==> src/rtl/logic_op_pkg.sv <==
// Shared definitions for the logic-operation arbiter: opcode values and FSM state encoding.
package logic_op_pkg;

    localparam logic [2:0] OP_AND  = 3'd0;
    localparam logic [2:0] OP_OR   = 3'd1;
    localparam logic [2:0] OP_NOR  = 3'd2;
    localparam logic [2:0] OP_NAND = 3'd3;
    localparam logic [2:0] OP_XOR  = 3'd4;

    typedef enum logic [1:0] {
        ST_IDLE = 2'd0,
        ST_EXEC = 2'd1,
        ST_RESP = 2'd2
    } state_t;

endpackage

==> src/rtl/logic_alu.sv <==
// Purely combinational bitwise unit; opcodes outside AND..XOR yield zero data and err=1.
module logic_alu
    import logic_op_pkg::*;
#(
    parameter int WIDTH = 8
) (
    input  logic [2:0]       op,
    input  logic [WIDTH-1:0] a,
    input  logic [WIDTH-1:0] b,
    output logic [WIDTH-1:0] y,
    output logic             err
);

    always_comb begin
        y   = '0;
        err = 1'b0;
        case (op)
            OP_AND:  y = a & b;
            OP_OR:   y = a | b;
            OP_NOR:  y = ~(a | b);
            OP_NAND: y = ~(a & b);
            OP_XOR:  y = a ^ b;
            default: err = 1'b1;
        endcase
    end

endmodule

==> src/rtl/logic_op_arbiter.sv <==
// Round-robin arbiter sharing one registered logic_alu among N_REQ requesters.
// Handshake: a transfer happens on a rising edge where valid and ready are both high;
// req_ready is offered only in IDLE, rsp_valid holds with stable payload until rsp_ready.
module logic_op_arbiter
    import logic_op_pkg::*;
#(
    parameter int N_REQ = 4,
    parameter int WIDTH = 8,
    localparam int ID_W = (N_REQ > 1) ? $clog2(N_REQ) : 1
) (
    input  logic                   clk,
    input  logic                   rst_n,
    input  logic [N_REQ-1:0]       req_valid,
    output logic [N_REQ-1:0]       req_ready,
    input  logic [3*N_REQ-1:0]     req_op,
    input  logic [WIDTH*N_REQ-1:0] req_a,
    input  logic [WIDTH*N_REQ-1:0] req_b,
    output logic                   rsp_valid,
    input  logic                   rsp_ready,
    output logic [ID_W-1:0]        rsp_id,
    output logic [WIDTH-1:0]       rsp_data,
    output logic                   rsp_err,
    output logic                   busy
);

    state_t            state;
    state_t            state_next;
    logic [ID_W-1:0]   rr_ptr;
    logic [ID_W-1:0]   grant;
    logic              grant_found;
    logic [ID_W-1:0]   hi_grant;
    logic              hi_found;
    logic [ID_W-1:0]   lo_grant;
    logic              accept;
    logic [2:0]        sel_op;
    logic [WIDTH-1:0]  sel_a;
    logic [WIDTH-1:0]  sel_b;
    logic [2:0]        op_q;
    logic [WIDTH-1:0]  a_q;
    logic [WIDTH-1:0]  b_q;
    logic [ID_W-1:0]   id_q;
    logic [WIDTH-1:0]  alu_y;
    logic              alu_err;

    // Round-robin: lowest valid index at or above rr_ptr, else lowest valid index overall.
    always_comb begin
        hi_grant    = '0;
        hi_found    = 1'b0;
        lo_grant    = '0;
        grant_found = 1'b0;
        for (int i = N_REQ - 1; i >= 0; i--) begin
            if (req_valid[i]) begin
                lo_grant    = i[ID_W-1:0];
                grant_found = 1'b1;
                if (i >= int'(rr_ptr)) begin
                    hi_grant = i[ID_W-1:0];
                    hi_found = 1'b1;
                end
            end
        end
        grant = hi_found ? hi_grant : lo_grant;
    end

    always_comb begin
        sel_op = '0;
        sel_a  = '0;
        sel_b  = '0;
        for (int i = 0; i < N_REQ; i++) begin
            if (int'(grant) == i) begin
                sel_op = req_op[3*i +: 3];
                sel_a  = req_a[WIDTH*i +: WIDTH];
                sel_b  = req_b[WIDTH*i +: WIDTH];
            end
        end
    end

    assign accept = (state == ST_IDLE) && grant_found;

    always_ff @(posedge clk or negedge rst_n) begin
        if (!rst_n) begin
            state <= ST_IDLE;
        end else begin
            state <= state_next;
        end
    end

    always_comb begin
        state_next = state;
        case (state)
            ST_IDLE: if (accept) state_next = ST_EXEC;
            ST_EXEC: state_next = ST_RESP;
            ST_RESP: if (rsp_ready) state_next = ST_IDLE;
            default: state_next = ST_IDLE;
        endcase
    end

    always_comb begin
        req_ready = '0;
        if (accept) begin
            req_ready[grant] = 1'b1;
        end
        rsp_valid = (state == ST_RESP);
        busy      = (state != ST_IDLE);
    end

    logic_alu #(.WIDTH(WIDTH)) u_alu (
        .op  (op_q),
        .a   (a_q),
        .b   (b_q),
        .y   (alu_y),
        .err (alu_err)
    );

    // Operands latch on accept; the response registers load only in EXEC and then hold through RESP.
    always_ff @(posedge clk or negedge rst_n) begin
        if (!rst_n) begin
            rr_ptr   <= '0;
            op_q     <= '0;
            a_q      <= '0;
            b_q      <= '0;
            id_q     <= '0;
            rsp_id   <= '0;
            rsp_data <= '0;
            rsp_err  <= 1'b0;
        end else begin
            if (accept) begin
                op_q <= sel_op;
                a_q  <= sel_a;
                b_q  <= sel_b;
                id_q <= grant;
                if (int'(grant) == N_REQ - 1) begin
                    rr_ptr <= '0;
                end else begin
                    rr_ptr <= grant + 1'b1;
                end
            end
            if (state == ST_EXEC) begin
                rsp_id   <= id_q;
                rsp_data <= alu_y;
                rsp_err  <= alu_err;
            end
        end
    end

endmodule

==> config.mk <==
export PLATFORM = asap7
export DESIGN_NAME = logic_op_arbiter
export DESIGN_NICKNAME = d
export VERILOG_FILES = /design/src/rtl/logic_op_pkg.sv /design/src/rtl/logic_alu.sv /design/src/rtl/logic_op_arbiter.sv
export SDC_FILE = /design/constraint.sdc
export NUM_CORES = 1
export LEC_CHECK = 0
export ABC_AREA = 1
export ABC_CLOCK_PERIOD_IN_PS = 345
export BUFFER_PORTS_ARGS = -buffer_cell BUFx4_ASAP7_75t_R
export CAP_MARGIN = 10
export CELL_PAD_IN_SITES_DETAIL_PLACEMENT = 1
export CELL_PAD_IN_SITES_GLOBAL_PLACEMENT = 1
export CORE_MARGIN = 0.5
export CORE_UTILIZATION = 41
export CORNER = TC
export CTS_CLUSTER_SIZE = 28
export DETAILED_ROUTE_END_ITERATION = 16
export GPL_TIMING_DRIVEN = 0
export PLACE_DENSITY = 0.86
export SETUP_SLACK_MARGIN = 50.0
export SLEW_MARGIN = 5
export SYNTH_ARGS = -nofsm -noshare
export SYNTH_HDL_FRONTEND = slang
export SYNTH_SLANG_ARGS = --single-unit
==> constraint.sdc <==
# times in ps, capacitances in fF
create_clock -name clk -period 345 [get_ports clk]
set_input_delay 34.5 -clock clk [delete_from_list [all_inputs] [get_ports clk]]
set_output_delay 34.5 -clock clk [all_outputs]
set_load 2 [all_outputs]
==> results of run 1 <==
[cells in the mapped netlist]
master	number
NOR2x1	43
AOI21x1	42
INVx1	41
DFFASRHQNx1	36
NAND3x1	33
AND2x2	29
AND3x1	28
NAND2x1	27
AO21x1	20
OAI21x1	14
OR3x1	12
BUFx2	8
AOI22x1	6
OA21x2	6
BUFx3	4
BUFx6f	4
NOR2x2	4
INVx2	3
NAND2x2	2
BUFx12f	1
BUFx4f	1
NOR3x1	1
OA211x2	1
OAI22x1	1
OR4x1	1
TIEHIx1	1
[power groups by stage]
| stage | clock (mW) | combinational [mW] | sequential, mW |
|---|---|---|---|
| after CTS | 0.0742 | 0.855 | 0.290 |
| after global routing | 0.0775 | 0.943 | 0.296 |
| after detailed placement | 0 | 0.753 | 0.295 |
| after global placement | 0 | 0.741 | 0.292 |
| after floorplan | 0 | 0.616 | 0.283 |
| final | 0.0733 | 0.902 | 0.290 |
[cells by family (layout without fill, tap and decap cells)]
logic type      after synthesis  after routing
buf+inv                      62            201
compound gates               90             90
other cells                   1             36
simple gates                180            180
flops                        36             36
[metrics by stage]
step / TNS [ps] / setup slack, ps
floorplan: 0 / 52.7
global placement: 0 / 25.7
detailed placement: 0 / 18.8
CTS: 0 / 0.196
global route: -73.1 / -11.5
finish: 0 / 2.76
[registers in the layout, summed over array words and instances (netlist names)]
name	flops
a_q	8
rsp_data	8
rr_ptr	2
state	2
rsp_err	1
op_q	3
id_q	2
rsp_id	2
b_q	8
[critical path: cells and delay by family (launching register included)]
family	cells	cell delay (ps)
buf+inv	5	106
simple gates	6	101
flops	1	84
compound gates	2	24
[layer usage]
layer,vias to the layer above,routed length [um],track usage
M1,1517,-,-
M2,2111,427,0.233
M3,250,725,0.257
M6,0,0,0
M5,0,39,0.0303
M4,59,104,0.0346
M7,-,0,0
[how the worst min path moves through the flow]
stage,to,slack [ps]
2_1_floorplan,a_q[0]$_DFFE_PN0P_,13
3_3_place_gp,b_q[7]$_DFFE_PN0P_,55
3_5_place_dp,rsp_data[7]$_DFFE_PN0P_,55
4_1_cts,a_q[6]$_DFFE_PN0P_,4
5_1_grt,rsp_data[7]$_DFFE_PN0P_,2
6_report,a_q[7]$_DFFE_PN0P_,4
[timing repair]
item | 4_1_cts | 5_1_grt
gates cloned | 3 | 0
setup buffers | 19 | 10
endpoints found under the hold margin | 36 | 0
setup endpoints to repair | 24 | 25
pin swaps | 31 | 28
gates resized for setup | 35 | 12
hold buffers | 1 | 0
[layout make-up]
type	instances	share of cell area
flip-flops and latches	36	0.203
repair buffers	132	0.208
multi-input cells	270	0.454
tie cells	36	0.0235
clock buffers	7	0.0106
inverters	44	0.0298
well taps	78	0.0339
plain buffers	18	0.0374
==> PnR_summary.wiki, run 1 <==
{| class="wikitable"
! Metric !! Value
|-
| Library cells used by synthesis || 26
|-
| Number of standard-cell rows in the floorplan || 39
|-
| Number of nets in the final layout || 626
|-
| Shortest clock period the worst path allows after layout || 342 ps
|-
| Yosys top cell by area || DFFASRHQNx1
|-
| Final worst clock skew || 4.61 ps
|-
| Max VDD drop || 0.00746 V
|-
| Most common library cell in the layout ignoring fill and taps || BUFx4
|-
| Number of buffers added by the clock tree synthesis step || 5
|-
| Number of diodes added for antenna fixing || 0
|-
| Floorplan die height || 11.6 um
|-
| Detailed-routing iteration count for the pre-antenna-repair pass || 4
|-
| Crit-path max cell delay || 84 ps
|-
| Largest family of logic cells by synthesized area || simple AND/OR/NAND/NOR gates
|-
| Critical Path Fanout Max || 5
|-
| Flop2flop setup slack || 3 ps
|-
| Max Cap Violations || 0
|-
| Die extent in x || 11.6 um
|-
| Register clock-pin slew on the reported worst setup and hold paths || 33 ps
|-
| Clock tree sinks || 36
|-
| Finish-stage setup viols || 0
|-
| Smallest hold slack || 4.35 ps
|-
| Clock tree from TritonCTS || built
|-
| Clock tree root driver cell || BUFx2
|-
| Type of the setup path with the least slack || flop to flop
|-
| DRC violation count after routing || 0
|-
| Area Overhead vs Synth || 45.3%
|-
| Hold Crit Class || input pin to async pin
|-
| Worst setup path startpoint || rr_ptr[1]$_DFFE_PN0P_
|-
| Total power consumption of the routed design || 1.27 mW
|-
| DR WL/cell || 2.09 um
|-
| Adder-cell area share of the yosys netlist || 0
|-
| Initial Utilization || 0.416
|-
| Cell at the slowest stage of the critical path || DFFASRHQNx1
|-
| Cell area after layout || 67.1 um^2
|-
| Share of synthesized area occupied by flip-flops and latches || 0.296
|-
| Multi-input combinational cell area || 30.4 um^2
|-
| Maximum level of the CTS H-tree || 2
|-
| Syn Std Cell Area || 46.2 um^2
|-
| Leakage power of the design || 51.9 nW
|-
| Category of the worst setup path capture point || flop
|-
| Switching share of total power || 0.458
|-
| Headroom to the max-slew limit || 0.650
|-
| Transition at the pin with the smallest max-transition slack || 112 ps
|-
| Final core utilization || 0.605
|-
| Compound-cell area share of the yosys netlist || 0.217
|-
| Proportion of power drawn by the clock network || 0.058
|-
| Share of synthesized cell area in and, or, nand and nor gates || 0.403
|-
| Post-DP Area || 60.1 um^2
|-
| Average cell area after synthesis || 0.125 um^2
|-
| Combinational share of power || 0.713
|-
| Total power per unit cell area || 18900 nW/um^2
|-
| Synthesized instance count || 369
|-
| Leading post-synthesis cells by cell area || DFFASRHQNx1 (30%), NAND3x1 (11%), AOI21x1 (11%), NOR2x1 (8.1%), AND2x2 (5.5%)
|-
| Number of cells on the worst reg-to-reg path || 13
|-
| Largest net degree at the start of global routing || 37
|-
| Total via count in the routed design || 3937
|-
| Global-route wire length before repair || 1970 um
|-
| Die outline area || 135 um^2
|-
| Flops & latches, synth || 36
|-
| Critical path's most frequent cell || BUFx12f
|-
| Crit Reg-Reg Endpoint || op_q[1]$_DFFE_PN0P_
|-
| Layout fillers || 843
|-
| Top-level port count || 100
|-
| Synth Warn # || 1
|-
| Parity-gate share of the synthesized area counting xor and xnor cells || 0
|-
| Number of hold violations in the final report || 0
|-
| DR vias/cell || 6.34
|-
| Number of buffers between clock root and the deepest sink || 2
|-
| Seq. cell area || 13.6 um^2
|-
| Unrepaired setup endpoints after global routing || yes
|-
| Ratio of final minimum period to clock period || 0.992
|-
| Final non-filler cell total || 621
|-
| Highest-count cells in the layout ignoring fill and taps || BUFx4 (95), AOI21x1 (42), NOR2x1 (42)
|-
| Highest achievable clock rate || 2920 MHz
|-
| Fraction of layout instances using a drive strength above 1 || 0.403
|-
| HPWL after DPL || 880 um
|-
| Last element of the critical path || op_q[1]$_DFFE_PN0P_
|-
| GRT Residual Overflow || 0
|-
| Final Routed Wirelength || 1300 um
|-
| Worst Path Required || 379 ps
|-
| Overall fraction of global-route tracks in use || 0.115
|-
| Switching power || 0.579 mW
|-
| Core area || 111 um^2
|-
| Final antenna-violating net count || 0
|-
| WP data arrival || 376 ps
|-
| Slew Viols, Final || 0
|-
| Setup crit start kind || flop
|-
| Share of the synthesized area in the top cell type || 0.296
|-
| Count of port buffers added during placement || 99
|-
| Placed cell count || 581
|-
| Clock latency of the later-clocked register in the worst-skew pair || 53 ps
|-
| Sequential power share || 0.229
|-
| Series of cell instances along the critical path || BUFx3 > AOI21x1 > NAND2x1 > NOR2x2 > NOR2x2 > BUFx12f > BUFx6f > BUFx12f > BUFx12f > NAND3x2 > NAND2x1 > NOR2x1 > AOI21x1
|-
| Final GP Congestion || 0.553
|-
| Cell-internal power || 0.686 mW
|-
| Initial detailed-routing violation count || 55
|-
| Number of global-route vias before repair || 3977
|-
| Status || finished clean
|-
| Startpoint of the worst register-to-register path || rr_ptr[1]$_DFFE_PN0P_
|}
Power figures use the tool's default switching activity.
==> run 2, diff against run 1 <==
- ABC_AREA: 1 -> 0
- CORE_UTILIZATION: 41 -> 42
- PLACE_DENSITY: 0.86 -> 0.87
- REMOVE_ABC_BUFFERS: default -> 1
==> run 2 against run 1 <==
Clock skew rose by 0.72 ps. Global-route usage fell by 0.11 points. Hold slack got worse by 1.0 ps. Sequential power rose by 2%. Wire length fell by 10%. Largest cell class unchanged.
==> PnR_summary.wiki, run 2 <==
{| class="wikitable"
! Metric !! Value
|-
| Max VDD drop || 0.00594 V (-20%)
|-
| Maximum level of the CTS H-tree || 2 (unchanged)
|-
| Critical Path Fanout Max || 7 (+2)
|-
| Global-route wire length before repair || 1790 um (-8.9%)
|-
| Total Neg Setup Slack || 0 ps (unchanged)
|-
| Placed cell count || 489 (-16%)
|-
| Synthesized instance count || 308 (-17%)
|-
| Number of cells on the worst reg-to-reg path || 6 (-7)
|-
| M2 wire length || 410 um (-4.0%)
|-
| Syn Std Cell Area || 43.4 um^2 (-6.1%)
|-
| Count of port buffers added during placement || 99 (unchanged)
|-
| Total power consumption of the routed design || 1.09 mW (-14%)
|-
| Unrepaired setup endpoints after global routing || yes
|-
| Overall fraction of global-route tracks in use || 0.114 (-0.00114)
|-
| Clock tree from TritonCTS || built
|-
| Die extent in x || 11.2 um (-3.9%)
|-
| DR WL/cell || 2.21 um (+5.6%)
|-
| Floorplan die height || 11.2 um (-3.9%)
|-
| Final antenna-violating net count || 0 (unchanged)
|-
| WL M4 || 94 um (-9.6%)
|-
| Total via count in the routed design || 3807 (-3.3%)
|-
| Leakage power of the design || 43.6 nW (-16%)
|-
| Number of diodes added for antenna fixing || 0 (unchanged)
|-
| Length of routed M3 wiring || 605 um (-17%)
|-
| Category of the worst setup path capture point || primary output
|-
| Headroom to the max-slew limit || 0.430 (-0.220)
|-
| GRT Residual Overflow || 0 (unchanged)
|-
| Slew Viols, Final || 0 (unchanged)
|-
| Crit Reg-Reg Endpoint || a_q[0]$_DFFE_PN0P_
|-
| Number of global-route vias before repair || 3716 (-6.6%)
|-
| Most repeated cell in the gate-level netlist after synthesis || OA21x2
|-
| Post-DP Area || 54.6 um^2 (-9.1%)
|-
| Smallest hold slack || 3.32 ps (-1.03 ps)
|-
| Flop2flop setup slack || 41 ps (+38 ps)
|-
| Register clock-pin slew on the reported worst setup and hold paths || 34 ps (about the same)
|-
| Minimum setup slack after placement || -122 ps (-141 ps)
|-
| Setup crit start kind || flop
|-
| Clock tree root driver cell || BUFx2
|-
| WP data arrival || 281 ps (-96 ps)
|-
| Number of hold violations in the final report || 0 (unchanged)
|-
| Share of synthesized area occupied by flip-flops and latches || 0.315 (+0.0192)
|-
| Final core utilization || 0.581 (-0.0244)
|-
| HPWL after DPL || 757 um (-14%)
|-
| Finish-stage setup viols || 0 (unchanged)
|-
| Number of buffers between clock root and the deepest sink || 2 (unchanged)
|-
| Number of nets in the final layout || 537 (-14%)
|-
| Initial detailed-routing violation count || 99 (+80%)
|-
| Flops & latches, synth || 36 (unchanged)
|-
| DR vias/cell || 7.20 (+14%)
|-
| Core area || 101 um^2 (-9.0%)
|-
| Most used flip-flop cell after synthesis || DFFASRHQNx1
|-
| Shortest clock period the worst path allows after layout || 315 ps (-27.2 ps)
|-
| Highest-count cells in the layout ignoring fill and taps || BUFx4 (97), OA21x2 (46), DFFASRHQNx1 (36), TIEHIx1 (36)
|-
| Worst Path Required || 311 ps (-69 ps)
|-
| Average cell area after synthesis || 0.141 um^2 (+13%)
|-
| Detailed-routing iteration count for the pre-antenna-repair pass || 4 (unchanged)
|-
| Type of the setup path with the least slack || flop to primary output
|-
| Area Overhead vs Synth || 35.1%
|-
| Final non-filler cell total || 529 (-15%)
|-
| Highest achievable clock rate || 3170 MHz (+8.6%)
|-
| Synth Warn # || 1 (unchanged)
|-
| Share of flip-flops with an asynchronous set or reset || 1.00 (unchanged)
|-
| Minimum setup slack in the final design || 30.0 ps (+27.2 ps)
|-
| Total power per unit cell area || 18600 nW/um^2 (-1.5%)
|-
| Ratio of final minimum period to clock period || 0.913 (-0.0788)
|-
| Final Routed Wirelength || 1170 um (-10%)
|-
| Status || finished clean
|-
| Leading post-synthesis cells by cell area || DFFASRHQNx1 (31%), OA21x2 (11%), OA31x2 (10%), AO221x1 (8.7%), OA211x2 (5.6%)
|-
| Die outline area || 125 um^2 (-7.6%)
|-
| Clock latency of the later-clocked register in the worst-skew pair || 53 ps (about the same)
|-
| Number of standard-cell rows in the floorplan || 37 (-5.1%)
|-
| Share of the synthesized area in the top cell type || 0.315 (+0.0192)
|-
| Library cells used by synthesis || 29 (+12%)
|-
| Top-level port count || 100 (unchanged)
|-
| Initial Utilization || 0.430 (+0.0134)
|-
| Yosys top cell by area || DFFASRHQNx1
|-
| Most common library cell in the layout ignoring fill and taps || BUFx4
|-
| Final worst clock skew || 5.33 ps (+0.719 ps)
|-
| Transition at the pin with the smallest max-transition slack || 182 ps (+70.4 ps)
|-
| Largest net degree at the start of global routing || 37 (unchanged)
|-
| Clock tree sinks || 36 (unchanged)
|-
| Number of buffers added by the clock tree synthesis step || 5 (unchanged)
|-
| Startpoint of the worst register-to-register path || rr_ptr[1]$_DFFE_PN0P_
|-
| Max Cap Violations || 0 (unchanged)
|-
| Cell area after layout || 58.6 um^2 (-13%)
|-
| Fraction of layout instances using a drive strength above 1 || 0.567 (+0.164)
|-
| Top cells by instance count after synthesis || OA21x2 (46), DFFASRHQNx1 (36), AO221x1 (26), INVx1 (26)
|-
| Largest registers in the final layout || a_q: 8 flops, b_q: 8 flops, rsp_data: 8 flops
|-
| DRC violation count after routing || 0 (unchanged)
|-
| Hold Crit Class || input pin to async pin
|-
| Final GP Congestion || 0.527 (-4.7%)
|}
==> run 2: cell types whose count changed after synthesis, sizes merged, moves of 26 or more <==
cell   delta
AO221    +26
AOI21    -40
NAND3    -33
NOR2     -40
OA21     +40
==> run 2: layer usage <==
metal,part of all wire,global-route usage
M2,0.35,0.244
M3,0.52,0.246
M4,0.081,0.0234
M5,0.048,0.0370
M6,0,0
M7,0,0
==> run 2: logic make-up after synthesis <==
| family | Yosys count | synth area share |
|---|---|---|
| AO/OA/AOI/OAI | 146 | 0.438 |
| XOR/XNOR | 8 | 0.0296 |
| adder cells (fa/ha/maj) | 2 | 0.00605 |
| buffers and inverters | 55 | 0.0881 |
| flip-flops | 36 | 0.315 |
| other | 1 | 0.00101 |
| AND/OR/NAND/NOR | 60 | 0.123 |
==> run 2: timing repair <==
action | 4_1_cts | 5_1_grt
cloned | 6 | 1
hold buffers | 1 | 0
hold endpoints to repair | 36 | 0
gates resized for setup | 15 | 2
setup buffers | 19 | 5
setup endpoints to repair | 28 | 23
pin swaps | 9 | 2
==> run 2: how the worst max path moves through the flow <==
stage                                     start            to  slack (ps)
final                     rr_ptr[1]$_DFFE_PN0P_  req_ready[3]          30
after detailed placement   state[1]$_DFFE_PN0P_  req_ready[0]        -122
after global routing      rr_ptr[1]$_DFFE_PN0P_  req_ready[3]          23
after global placement     state[1]$_DFFE_PN0P_  req_ready[2]        -118
after floorplan            state[1]$_DFFE_PN0P_  req_ready[0]         -38
after CTS                 rr_ptr[1]$_DFFE_PN0P_  req_ready[3]          40
==> run 2: final cells by class <==
cell class	instances	area, um^2
flip-flops and latches	36	13.6
inverters	28	1.31
repair buffers	124	12.5
fillers	742	42.3
clock buffers	8	0.685
well taps	74	2.16
tie cells	36	1.57
multi-input cells	223	26.7
==> run 2: critical path, cell delays in order, from the launching register on <==
cell	delay [ps]
DFFASRHQNx1	73
BUFx6f	28
AND2x4	20
AO21x1	26
AOI221x1	25
AND3x1	32
BUFx4f	21
==> run 2: where the power goes <==
group          internal (mW)  switching, mW  total [mW]  leakage (nW)
Combinational          0.405          0.318       0.724          36.4
Sequential             0.227         0.0681       0.295          6.55
Clock                 0.0300         0.0398      0.0698         0.716
==> run 3, diff against run 2 <==
- GPL_TIMING_DRIVEN: 0 -> 1
==> run 3 against run 2 <==
Wire length is 4.5% higher. Critical endpoint unchanged. Maximum frequency is 2.6% lower. Largest cell class unchanged. Hold slack better by 2.5 ps. Highest routed layer unchanged.
==> PnR_summary.wiki, run 3 (synthesized netlist as in run 2, its figures left out) <==
{| class="wikitable"
! Metric !! Value
|-
| Largest net degree at the start of global routing || 37 (unchanged)
|-
| Final worst clock skew || 4.80 ps (-0.523 ps)
|-
| Die outline area || 125 um^2 (unchanged)
|-
| Finish-stage setup viols || 0 (unchanged)
|-
| Clock tree root driver cell || BUFx2
|-
| M4 layer usage reported by global route || 0.0241 (+0.000651)
|-
| Cell area after layout || 59.0 um^2 (+0.77%)
|-
| Length of routed M3 wiring || 649 um (+7.3%)
|-
| Ratio of final minimum period to clock period || 0.937 (+0.0240)
|-
| Flop2flop setup slack || 35 ps (-6 ps)
|-
| Number of standard-cell rows in the floorplan || 37 (unchanged)
|-
| DRC violation count after routing || 0 (unchanged)
|-
| Worst Path Required || 311 ps (about the same)
|-
| Clock latency of the later-clocked register in the worst-skew pair || 54 ps (about the same)
|-
| Category of the worst setup path capture point || primary output
|-
| Max VDD drop || 0.00554 V (-6.8%)
|-
| Final core utilization || 0.585 (+0.00448)
|-
| Multi-input combinational cell area || 26.1 um^2 (-2.5%)
|-
| Number of buffers added by the clock tree synthesis step || 5 (unchanged)
|-
| Final antenna-violating net count || 0 (unchanged)
|-
| Highest-count cells in the layout ignoring fill and taps || BUFx4 (95), OA21x2 (46), DFFASRHQNx1 (36), TIEHIx1 (36), AO221x1 (26)
|-
| Transition at the pin with the smallest max-transition slack || 113 ps (-69.6 ps)
|-
| Most crowded layer after global routing || M3
|-
| Maximum level of the CTS H-tree || 2 (unchanged)
|-
| Number of diodes added for antenna fixing || 0 (unchanged)
|-
| Hold Crit Class || input pin to async pin
|-
| Number of nets in the final layout || 539 (+0.37%)
|-
| Core area || 101 um^2 (unchanged)
|-
| Number of global-route vias before repair || 3775 (+1.6%)
|-
| M2 wire length || 426 um (+3.9%)
|-
| Total power per unit cell area || 18800 nW/um^2 (+1.4%)
|-
| Number of hold violations in the final report || 0 (unchanged)
|-
| Most common library cell in the layout ignoring fill and taps || BUFx4
|-
| Number of cells on the worst reg-to-reg path || 8 (+2)
|-
| Overall fraction of global-route tracks in use || 0.123 (+0.00956)
|-
| Setup crit start kind || flop
|-
| Status || finished clean
|-
| Area Overhead vs Synth || 36.1%
|-
| Initial Utilization || 0.430 (unchanged)
|-
| HPWL after DPL || 818 um (+8.1%)
|-
| Seq. cell area || 13.6 um^2 (unchanged)
|-
| Number of buffers between clock root and the deepest sink || 2 (unchanged)
|-
| Count of port buffers added during placement || 99 (unchanged)
|-
| Shortest clock period the worst path allows after layout || 323 ps (+8.29 ps)
|-
| Total via count in the routed design || 3863 (+1.5%)
|-
| DR vias/cell || 7.27 (+1.1%)
|-
| Unrepaired setup endpoints after global routing || yes
|-
| Layout fillers || 734 (-1.1%)
|-
| Final Routed Wirelength || 1220 um (+4.5%)
|-
| Clock tree from TritonCTS || built
|-
| Register clock-pin slew on the reported worst setup and hold paths || 37 ps (+3 ps)
|-
| Final GP Congestion || 0.545 (+3.3%)
|-
| Clock tree sinks || 36 (unchanged)
|-
| Critical Path Fanout Max || 6 (-1)
|-
| Top-level port count || 100 (unchanged)
|-
| Leakage power of the design || 44.7 nW (+2.4%)
|-
| Slew Viols, Final || 0 (unchanged)
|-
| Fraction of layout instances using a drive strength above 1 || 0.567 (about the same)
|-
| Smallest hold slack || 5.86 ps (+2.54 ps)
|-
| Post-DP Area || 55.2 um^2 (+1.1%)
|-
| Headroom to the max-slew limit || 0.648 (+0.217)
|-
| WL M4 || 93 um (-1.1%)
|-
| Die extent in x || 11.2 um (unchanged)
|-
| Floorplan die height || 11.2 um (unchanged)
|-
| Highest achievable clock rate || 3090 MHz (-2.6%)
|-
| Routing usage on M3 || 0.269 (+0.0238)
|-
| DR WL/cell || 2.30 um (+4.1%)
|-
| M2 usage || 0.265 (+0.0209)
|-
| Initial detailed-routing violation count || 126 (+27%)
|-
| GRT Residual Overflow || 0 (unchanged)
|-
| Crit Reg-Reg Endpoint || b_q[5]$_DFFE_PN0P_
|-
| Detailed-routing iteration count for the pre-antenna-repair pass || 4 (unchanged)
|-
| Max Cap Violations || 0 (unchanged)
|-
| Type of the setup path with the least slack || flop to primary output
|-
| Largest registers in the final layout || a_q: 8 flops, b_q: 8 flops, rsp_data: 8 flops
|-
| Global-route wire length before repair || 1900 um (+6.2%)
|-
| Startpoint of the worst register-to-register path || rr_ptr[1]$_DFFE_PN0P_
|-
| WP data arrival || 289 ps (+8 ps)
|}
run 3: cell types whose count changed in the layout (fill, tap and decap cells not counted), moves of 2 or more:
cell / change
BUFx6f: +5
BUFx3: +4
BUFx4: -2
BUFx2: -2
INVx3: +2
run 3: how the worst max path moves through the flow:
| stage | startpoint | end | slack [ps] | cells after the start |
|---|---|---|---|---|
| finish | rr_ptr[1]$_DFFE_PN0P_ | req_ready[3] | 22 | 6 |
| global route | rr_ptr[1]$_DFFE_PN0P_ | req_ready[3] | 11 | 6 |
| CTS | rr_ptr[1]$_DFFE_PN0P_ | req_ready[3] | 31 | 6 |
| detailed placement | rr_ptr[1]$_DFFE_PN0P_ | a_q[2]$_DFFE_PN0P_ | 29 | 6 |
| global placement | rr_ptr[1]$_DFFE_PN0P_ | a_q[2]$_DFFE_PN0P_ | 34 | 6 |
| floorplan | state[1]$_DFFE_PN0P_ | req_ready[0] | -38 | 4 |
run 3: critical path, stage by stage, from the launching register on:
cell and delay [ps]:
DFFASRHQNx1 85, INVx2 24, BUFx3 25, AO21x1 25, AOI221x1 22, AND3x1 31
BUFx4f 20
run 3: what timing repair did:
action / 4_1_cts / 5_1_grt
resized for setup: 23 / 4
pin swaps: 12 / 5
setup buffers: 18 / 3
gates cloned: 5 / 0
hold buffers: 1 / 0
endpoints found under the hold margin: 36 / 0
setup endpoints to repair: 23 / 23
run 3: layout make-up:
class,count,area share
tap,74,0.0366
sequential,36,0.231
multi-input combinational,218,0.442
clock buffer,7,0.0121
tie,36,0.0267
timing repair buffer,131,0.228
clock inverter,1,0.00124
inverter,28,0.0220
run 3: metal layers:
| metal | vias to the layer above | share of wire |
|---|---|---|
| M1 | 1406 | - |
| M5 | 0 | 0.041 |
| M2 | 2138 | 0.35 |
| M6 | 0 | 0 |
| M4 | 72 | 0.076 |
| M7 | - | 0 |
| M3 | 247 | 0.53 |
run 3: per-stage QoR:
step	power, mW	TNS [ps]	std cells	worst slack (ps)
global route	1.15	0	531	11.5
CTS	1.09	0	528	30.5
detailed placement	0.954	0	496	28.6
floorplan	0.805	-299	316	-38.1
finish	1.11	0	531	21.7
global placement	0.940	0	496	34.2
run 3: power by group:
group | internal [mW] | leakage [nW] | switching (mW)
registers | 0.226 | 6.55 | 0.0684
logic | 0.417 | 37.2 | 0.320
clock network | 0.0353 | 0.895 | 0.0442
total | 0.678 | 44.7 | 0.433
